File: src/rtl/ahb_timer_pkg.sv
// Shared constants for the AHB-Lite timer bank: register offsets, CTRL bit
// positions, bus size encoding and channel stride.
package ahb_timer_pkg;

    typedef enum logic [1:0] {
        OFS_CTRL   = 2'd0,
        OFS_COUNT  = 2'd1,
        OFS_CMP    = 2'd2,
        OFS_STATUS = 2'd3
    } reg_ofs_e;

    localparam int unsigned CTRL_EN      = 0;
    localparam int unsigned CTRL_ONESHOT = 1;
    localparam int unsigned CTRL_IRQ_EN  = 2;
    localparam int unsigned CTRL_PS      = 8;

    localparam logic [2:0] HSIZE_WORD = 3'b010;

    localparam int unsigned CH_STRIDE = 16;

endpackage

File: src/rtl/timer_channel.sv
// One timer channel: CTRL/COUNT/CMP/STATUS registers, prescaler,
// compare-match logic and registered interrupt.
module timer_channel
    import ahb_timer_pkg::*;
#(
    parameter int unsigned CNT_W = 32,
    parameter int unsigned PS_W  = 8
) (
    input  logic        clk,
    input  logic        rst,
    input  logic        wr_ctrl,
    input  logic        wr_count,
    input  logic        wr_cmp,
    input  logic        wr_status,
    input  logic [31:0] wdata,
    output logic [31:0] ctrl_rd,
    output logic [31:0] count_rd,
    output logic [31:0] cmp_rd,
    output logic [31:0] status_rd,
    output logic        irq
);

    logic             en;
    logic             oneshot;
    logic             irq_en;
    logic [PS_W-1:0]  ps;
    logic [PS_W-1:0]  psc;
    logic [CNT_W-1:0] count;
    logic [CNT_W-1:0] cmp;
    logic             match;

    logic psc_tick;
    logic tick;
    logic hit;
    logic unused_wdata;

    // A COUNT write swallows the tick entirely, including any match it would cause.
    always_comb begin
        psc_tick     = en && (psc == ps);
        tick         = psc_tick && !wr_count;
        hit          = tick && (count == cmp);
        unused_wdata = ^wdata;
    end

    always_ff @(posedge clk or posedge rst) begin
        if (rst) begin
            en      <= 1'b0;
            oneshot <= 1'b0;
            irq_en  <= 1'b0;
            ps      <= '0;
            psc     <= '0;
            count   <= '0;
            cmp     <= '0;
            match   <= 1'b0;
            irq     <= 1'b0;
        end else begin
            if (wr_ctrl || !en || psc_tick) psc <= '0;
            else                            psc <= psc + PS_W'(1);

            if (wr_ctrl) begin
                en      <= wdata[CTRL_EN];
                oneshot <= wdata[CTRL_ONESHOT];
                irq_en  <= wdata[CTRL_IRQ_EN];
                ps      <= wdata[CTRL_PS +: PS_W];
            end else if (hit && oneshot) begin
                en <= 1'b0;
            end

            if (wr_count)  count <= wdata[CNT_W-1:0];
            else if (hit)  count <= '0;
            else if (tick) count <= count + CNT_W'(1);

            if (wr_cmp) cmp <= wdata[CNT_W-1:0];

            if (hit)                        match <= 1'b1;
            else if (wr_status && wdata[0]) match <= 1'b0;

            irq <= match & irq_en;
        end
    end

    always_comb begin
        ctrl_rd                      = '0;
        ctrl_rd[CTRL_EN]             = en;
        ctrl_rd[CTRL_ONESHOT]        = oneshot;
        ctrl_rd[CTRL_IRQ_EN]         = irq_en;
        ctrl_rd[CTRL_PS +: PS_W]     = ps;
        count_rd                     = 32'(count);
        cmp_rd                       = 32'(cmp);
        status_rd                    = {31'b0, match};
    end

endmodule

File: src/rtl/ahb_timer_bank.sv
// Multi-channel AHB-Lite timer/counter: zero-wait-state slave with address
// phase capture, register decode, read mux and one timer_channel per channel.
module ahb_timer_bank
    import ahb_timer_pkg::*;
#(
    parameter int unsigned NUM_CH = 4,
    parameter int unsigned CNT_W  = 32,
    parameter int unsigned PS_W   = 8
) (
    input  logic              clk,
    input  logic              rst,
    input  logic              HSEL,
    input  logic              HREADY,
    input  logic [31:0]       HADDR,
    input  logic              HWRITE,
    input  logic [2:0]        HSIZE,
    input  logic [31:0]       HWDATA,
    output logic [31:0]       HRDATA,
    output logic              HREADYOUT,
    output logic              HRESP,
    output logic [NUM_CH-1:0] irq,
    output logic              irq_any
);

    logic       dp_valid;
    logic       dp_write;
    logic       dp_size_ok;
    logic [7:0] dp_addr;

    logic [3:0] dp_ch;
    reg_ofs_e   dp_ofs;
    logic       dp_hit;
    logic       wr_en;
    logic       rd_en;
    logic       unused_haddr;

    logic [31:0] rd_ctrl   [NUM_CH];
    logic [31:0] rd_count  [NUM_CH];
    logic [31:0] rd_cmp    [NUM_CH];
    logic [31:0] rd_status [NUM_CH];

    always_ff @(posedge clk or posedge rst) begin
        if (rst) begin
            dp_valid   <= 1'b0;
            dp_write   <= 1'b0;
            dp_size_ok <= 1'b0;
            dp_addr    <= '0;
        end else begin
            dp_valid <= HSEL && HREADY;
            if (HSEL && HREADY) begin
                dp_write   <= HWRITE;
                dp_size_ok <= (HSIZE == HSIZE_WORD);
                dp_addr    <= HADDR[7:0];
            end
        end
    end

    always_comb begin
        dp_ch        = dp_addr[7:4];
        dp_ofs       = reg_ofs_e'(dp_addr[3:2]);
        dp_hit       = dp_valid && (dp_addr[7:6] == 2'b00) && (32'(dp_ch) < NUM_CH);
        wr_en        = dp_hit && dp_write && dp_size_ok;
        rd_en        = dp_hit && !dp_write;
        unused_haddr = ^{HADDR[31:8], HADDR[1:0]};
    end

    for (genvar g = 0; g < NUM_CH; g++) begin : g_ch
        logic ch_sel;

        always_comb ch_sel = wr_en && (dp_ch == 4'(g));

        timer_channel #(
            .CNT_W (CNT_W),
            .PS_W  (PS_W)
        ) u_ch (
            .clk       (clk),
            .rst       (rst),
            .wr_ctrl   (ch_sel && (dp_ofs == OFS_CTRL)),
            .wr_count  (ch_sel && (dp_ofs == OFS_COUNT)),
            .wr_cmp    (ch_sel && (dp_ofs == OFS_CMP)),
            .wr_status (ch_sel && (dp_ofs == OFS_STATUS)),
            .wdata     (HWDATA),
            .ctrl_rd   (rd_ctrl[g]),
            .count_rd  (rd_count[g]),
            .cmp_rd    (rd_cmp[g]),
            .status_rd (rd_status[g]),
            .irq       (irq[g])
        );
    end

    always_comb begin
        HRDATA = '0;
        if (rd_en) begin
            for (int unsigned i = 0; i < NUM_CH; i++) begin
                if (dp_ch == 4'(i)) begin
                    unique case (dp_ofs)
                        OFS_CTRL:   HRDATA = rd_ctrl[i];
                        OFS_COUNT:  HRDATA = rd_count[i];
                        OFS_CMP:    HRDATA = rd_cmp[i];
                        OFS_STATUS: HRDATA = rd_status[i];
                        default:    HRDATA = '0;
                    endcase
                end
            end
        end
    end

    always_comb begin
        HREADYOUT = 1'b1;
        HRESP     = 1'b0;
        irq_any   = |irq;
    end

endmodule

File: config.mk
export PLATFORM = ihp-sg13g2
export DESIGN_NAME = ahb_timer_bank
export DESIGN_NICKNAME = d
export VERILOG_FILES = /design/src/rtl/ahb_timer_pkg.sv /design/src/rtl/timer_channel.sv /design/src/rtl/ahb_timer_bank.sv
export SDC_FILE = /design/constraint.sdc
export NUM_CORES = 1
export LEC_CHECK = 0
export BUFFER_PORTS_ARGS = -buffer_cell sg13g2_buf_2
export CORE_ASPECT_RATIO = 0.7
export CORE_MARGIN = 24
export CORE_UTILIZATION = 45
export DETAILED_ROUTE_END_ITERATION = 16
export SYNTH_ARGS = -nofsm -noshare
export SYNTH_HDL_FRONTEND = slang
export SYNTH_SLANG_ARGS = --single-unit
export TNS_END_PERCENT = 30
File: constraint.sdc
create_clock -name clk -period 7.55 [get_ports clk]
set_input_delay 0.3775 -clock clk [delete_from_list [all_inputs] [get_ports clk]]
set_output_delay 0.3775 -clock clk [all_outputs]
set_load 0.02 [all_outputs]
==> flow_metrics.tcl, run 1 <==
set metrics [dict create \
    crit_type "flip-flop to flip-flop" \
    ys_seq_elements 349 \
    setup_ws_ns 4.529 \
    synthesis.area_sq_mm 0.03988 \
    post-place-ws_ns 4.779 \
    via_per_inst 7.425 \
    grt_pass1_vias 19070 \
    post_drt_wl_per_cell_microns 38.56 \
    arrival_ns 3.18 \
    grt_pass1_wl_microns 147300 \
    start_kind "flip-flop" \
    clock_skew_ns 0.01042 \
    leakagePower_nw 3075 \
    cp.required_ns 7.71 \
    min_path_type "flip-flop to flip-flop" \
    cts_setup_buffers 0 \
    cts_sinks 349 \
    syn_nets 2642 \
    ys_seq_area_frac 0.4288 \
    p_per_area_mw_per_mm2 121.2 \
    routed_wl_microns 100800 \
    drcViolationCount 0 \
    dieHeight_microns 297.1 \
    syn_inst 2570 \
    cts.repair.resized 0 \
    fmaxAchievable_ghz 0.3310 \
    clk_pin_slew_worst_paths_ns 0.03 \
    n_tap_cell 0 \
    n_fill_cell 5013 \
    period_share 0.4002 \
    cts_tree "built" \
    p_int_mw 3.936 \
    cp_max_fo 8 \
    peakVddDrop_uv 2417 \
    clock_power_share 0.331 \
    place_congestion 0.5307 \
    area_growth_pct 5.870 \
    clk_latency_ns 0.28 \
    cap_violations 0 \
    grt.total_usage 0.1061 \
    core-area_sq_mm 0.08739 \
    fanout_violations 0 \
    numCtsBuffers 53 \
    p_sw_frac 0.2303 \
    ys.warnings.count 1 \
    io_buffers 82 \
    rows 65 \
    crit_path_end_kind "flip-flop" \
    switching_power_mw 1.179 \
    die_area_sq_mm 0.1200 \
    clockBufferDepth 3 \
    setup_viol 0 \
    ioPinCount 111 \
    comb_power_share 0.158 \
    finalInstanceArea_sq_mm 0.04222 \
    final-hold-violation-count 0 \
    hold_buffers 0 \
    grt_max_degree 9 \
    grt.overflow.total 0 \
    finalWorstPathRequiredPeriod_ns 3.021 \
    status "complete, no violations" \
    h-tree-depth 3 \
    drtAntennaViolNets 0 \
    start_util 0.4563 \
    final_common_cell "dfrbpq_1" \
    dpl.hpwl_microns 80910 \
    pwr-share-seq 0.511 \
    drive_above_1_share 0.05545 \
    synth_cell_type_count 35 \
    final_cell_mix "dfrbpq_1 (349), buf_1 (282), o21ai_1 (222)" \
    antenna_cells 0 \
    die_w_microns 403.8 \
    fin_setup_tns_ns 0 \
    first_iter_violations 1591 \
    synth_area_per_cell_sq_um 15.52 \
    clockRootBuffer "buf_16" \
    firstDrtPassIters 5 \
    antenna_found_initial 0 \
    relSlewSlack 0.5370 \
    num_vias 19420 \
    ys.flop_type "dfrbpq_1" \
    slew_viol_final 0 \
    placed_area_sq_mm 0.03961 \
    rsz0062_at_grt "false" \
    worstMarginPinSlew_ns 1.161 \
    final_nets 2684 \
]
Yosys cell counts (all sizes together), types with 14 or more instances:
| cell type | n | area, sq um |
|---|---|---|
| buf | 377 | 3059 |
| dfrbpq | 349 | 17100 |
| o21ai | 222 | 2014 |
| nand2 | 207 | 1506 |
| a21oi | 187 | 1696 |
| mux2 | 144 | 2613 |
| xor2 | 134 | 1945 |
| a22oi | 133 | 1443 |
| nor2 | 117 | 852.8 |
| a221oi | 88 | 1277 |
| nor3 | 86 | 780.2 |
| inv | 62 | 337.5 |
| nand3 | 60 | 544.3 |
| nand4 | 60 | 653.2 |
| a21o | 56 | 711.2 |
| xnor2 | 54 | 783.8 |
| nor4 | 53 | 609.6 |
| nand2b | 49 | 444.5 |
| nor2b | 46 | 417.3 |
| and2 | 28 | 254.0 |
| or4 | 14 | 203.2 |
critical path, cell delays in order (launching register included):
cell and delay [ns]:
dfrbpq_1 0.20, xor2_1 0.11, nor4_1 0.19, nand4_1 0.48, nor4_1 1.04, nor2_1 0.40, buf_1 0.21, mux2_1 0.15
mux2_1 0.11
layout make-up:
type / count / area (sq um) / share of cell area
multi-input cells: 1780 / 19370 / 0.4588
flip-flops and latches: 349 / 17100 / 0.4050
repair buffers: 364 / 2791 / 0.06610
clock buffers: 58 / 2609 / 0.06180
inverters: 62 / 337.5 / 0.007994
tie cells: 2 / 14.52 / 0.0003438
power groups by stage:
stage          sequential [mW]  clock, mW  combinational (mW)
2_1_floorplan             2.60          0               0.653
3_3_place_gp              2.63          0               0.770
3_5_place_dp              2.63          0               0.788
4_1_cts                   2.61       1.69               0.793
5_1_grt                   2.63       1.76               0.882
6_report                  2.62       1.69               0.810
registers in the layout, summed over array words and instances, names as in the netlist:
| register | cells |
|---|---|
| g_ch.u_ch.irq | 4 |
| dp_write | 1 |
| g_ch.u_ch.oneshot | 4 |
| g_ch.u_ch.count_rd | 128 |
| dp_size_ok | 1 |
| g_ch.u_ch.irq_en | 4 |
| g_ch.u_ch.ps | 32 |
| dp_valid | 1 |
| dp_addr | 6 |
| g_ch.u_ch.match | 4 |
| g_ch.u_ch.psc | 32 |
| g_ch.u_ch.cmp_rd | 128 |
| g_ch.u_ch.en | 4 |
metal layers:
layer / wire, microns / track usage / up-vias
Metal5: 225 / 0 / -
Metal4: 4975 / 0.001677 / 33
Metal3: 50500 / 0.1933 / 827
Metal2: 45140 / 0.2327 / 9173
Metal1: - / - / 9383
kinds of logic (layout without fill, tap and decap cells):
logic type      after synthesis  in the layout  share of synthesized area
compound gates              686            686                     0.1791
xor+xnor                    188            188                    0.06844
buf+inv                     439            484                    0.08519
flops                       349            349                     0.4288
mux                         148            148                    0.06935
other cells                   2              2                  0.0003640
simple gates                758            758                     0.1687
per-stage QoR:
stage | utilization | power [mW] | hold slack (ns) | std cells
2_1_floorplan | - | 3.253 | 0.2624 | 2570
6_report | 0.4831 | 5.118 | 0.2833 | 2615
5_1_grt | 0.4831 | 5.267 | 0.2320 | 2615
4_1_cts | 0.4831 | 5.098 | 0.2396 | 2615
3_3_place_gp | 0.4532 | 3.397 | 0.2768 | 2557
3_5_place_dp | 0.4532 | 3.419 | 0.2810 | 2557
path summary, 6_finish.rpt:
kind,startpoint,to,slack [ns],cells after the start
setup / recovery,g_ch[1].u_ch.psc[2],g_ch[1].u_ch.count_rd[0],4.53,8
hold / removal,g_ch[2].u_ch.oneshot,g_ch[2].u_ch.oneshot,0.28,2
setup reg to reg,g_ch[1].u_ch.psc[2],g_ch[1].u_ch.count_rd[0],4.53,8
hold reg to reg,g_ch[2].u_ch.oneshot,g_ch[2].u_ch.oneshot,0.28,2
max in group asynchronous,rst,g_ch[2].u_ch.count_rd[30],5.50,8
min in group asynchronous,rst,g_ch[3].u_ch.psc[5],0.47,2
Power figures use the tool's default switching activity.
==> run 2: changes to the inputs <==
- PLACE_DENSITY: unset -> 0.65
- clock period: 7.55 -> 2.45 ns (I/O delays scaled with it)
==> run 2 against run 1 <==
Global-route usage about the same. Core utilization up 0.48 points. Sequential power rose to 3.1 times the previous value. First-iteration DRC count down 1.3%. Count of clock-buffer cells in the layout unchanged. Non-clock buffer count up 43. Combinational power rose to 3.1 times the previous value. Sequential share of layout area down 0.40 points. Via count up 0.33%. Die area unchanged. Critical path type is now flip-flop to output pin. Worst hold slack worse by 0.24 ns.
==> flow_metrics.tcl, run 2 (synthesis results as in run 1) <==
set metrics [dict create \
    whs_ns 0.03863 \
    io_buffers 82 \
    rr_startpoint "g_ch[0].u_ch.count_rd[21]" \
    core-area_sq_mm 0.08739 \
    dieHeight_microns 297.1 \
    area_growth_pct 6.921 \
    arrival_ns 2.15 \
    clockBufferDepth 3 \
    slew_viol_final 0 \
    endpoint "HRDATA[12]" \
    grt_pass1_wl_microns 146800 \
    antenna_cells 0 \
    h-tree-depth 3 \
    finalInstanceArea_sq_mm 0.04264 \
    fmaxAchievable_ghz 0.4395 \
    clockRootBuffer "buf_16" \
    rows 65 \
    relSlewSlack 0.7877 \
    start_util 0.4563 \
    antenna_found_initial 0 \
    dp_cells 2597 \
    min_path_type "input port to flip-flop" \
    grt_pass1_vias 18890 \
    fin_setup_tns_ns 0 \
    rrSetupSlack_ns 0.38 \
    cts_tree "built" \
    dpl.hpwl_microns 81410 \
    n_fill_cell 5002 \
    critPathLaunch "dp_addr[2]" \
    fanout_violations 0 \
    clk_latency_ns 0.28 \
    die_area_sq_mm 0.1200 \
    num_vias 19480 \
    final_cells 2658 \
    rr_worst_depth 8 \
    rsz0062_at_grt "false" \
    final_nets 2727 \
    firstDrtPassIters 5 \
    final_common_cell "dfrbpq_1" \
    post-route-util 0.4879 \
    cp.required_ns 2.33 \
    cp_max_fo 8 \
    p_per_area_mw_per_mm2 370.1 \
    r2r-end "g_ch[0].u_ch.count_rd[14]" \
    worstMarginPinSlew_ns 0.5323 \
    grt_max_degree 9 \
    routed_wl_microns 100500 \
    status "complete, no violations" \
    grt.overflow.total 0 \
    n_tap_cell 0 \
    leakagePower_nw 3058 \
    grt.total_usage 0.1056 \
    post-place-ws_ns 0.4479 \
    first_iter_violations 1570 \
    finalWorstPathRequiredPeriod_ns 2.276 \
    cap_violations 0 \
    drcViolationCount 0 \
    setup_viol 0 \
    clk_pin_slew_worst_paths_ns 0.02 \
    period_share 0.9288 \
    cts_sinks 349 \
    peakVddDrop_uv 19420 \
    placed_area_sq_mm 0.03997 \
    final_cell_mix "dfrbpq_1 (349), buf_1 (304), o21ai_1 (222)" \
    crit_type "flip-flop to output pin" \
    p_total_mw 15.78 \
    drive_above_1_share 0.06245 \
    post_drt_wl_per_cell_microns 37.81 \
    crit_path_end_kind "output pin" \
    setup_ws_ns 0.1745 \
    numCtsBuffers 53 \
    place_congestion 0.5474 \
    start_kind "flip-flop" \
    final-hold-violation-count 0 \
    clock_skew_ns 0.006722 \
    drtAntennaViolNets 0 \
    via_per_inst 7.329 \
    die_w_microns 403.8 \
    ioPinCount 111 \
]
-- run 2: area by class of cell --
class / count / area [sq um] / share of cell area
clock buffer: 58 / 2609 / 0.06119
inverter: 62 / 342.9 / 0.008043
multi-input combinational: 1780 / 19380 / 0.4544
sequential: 349 / 17100 / 0.4010
tie: 2 / 14.52 / 0.0003404
timing repair buffer: 407 / 3197 / 0.07498
-- run 2: report_power, final --
| group | total, mW | internal (mW) | switching [mW] |
|---|---|---|---|
| registers | 8.07 | 7.75 | 0.316 |
| clock network | 5.19 | 3.41 | 1.78 |
| logic | 2.52 | 0.999 | 1.52 |
-- run 2: worst min-delay path by stage --
stage / depth (start not counted) / end / slack, ns / start
3_5_place_dp: 1 / g_ch[2].u_ch.irq / 0.28 / g_ch[2].u_ch.irq_en
2_1_floorplan: 2 / g_ch[2].u_ch.count_rd[10] / 0.22 / HWDATA[10]
4_1_cts: 2 / dp_addr[5] / 0.002 / HADDR[5]
6_report: 3 / dp_size_ok / 0.04 / HSIZE[1]
5_1_grt: 2 / dp_addr[2] / 0.009 / HADDR[2]
3_3_place_gp: 2 / g_ch[2].u_ch.oneshot / 0.28 / g_ch[2].u_ch.oneshot
-- run 2: what timing repair did --
item                                   4_1_cts  5_1_grt
hold buffers                                 3        0
endpoints found under the hold margin        3        0
gates resized for setup                      0        2
setup buffers                                0        0
setup endpoints to repair                    0        4
-- run 2: critical path: stages (launching register included) --
cell      delay (ns)
dfrbpq_1        0.24
buf_1           0.23
buf_1           0.21
buf_1           0.18
buf_1           0.19
a21oi_1         0.10
o21ai_1         0.17
a22oi_1         0.21
a21oi_1         0.19
buf_2           0.15
-- run 2: routing by layer --
layer   GRT usage  up-vias  wire (microns)  part of all wire
Metal1          -     9471               -                 -
Metal5   0.001712        -             666            0.0066
Metal4   0.001851       33            4162             0.041
Metal2     0.2306     9247           45740              0.46
Metal3     0.1914      729           49920              0.50
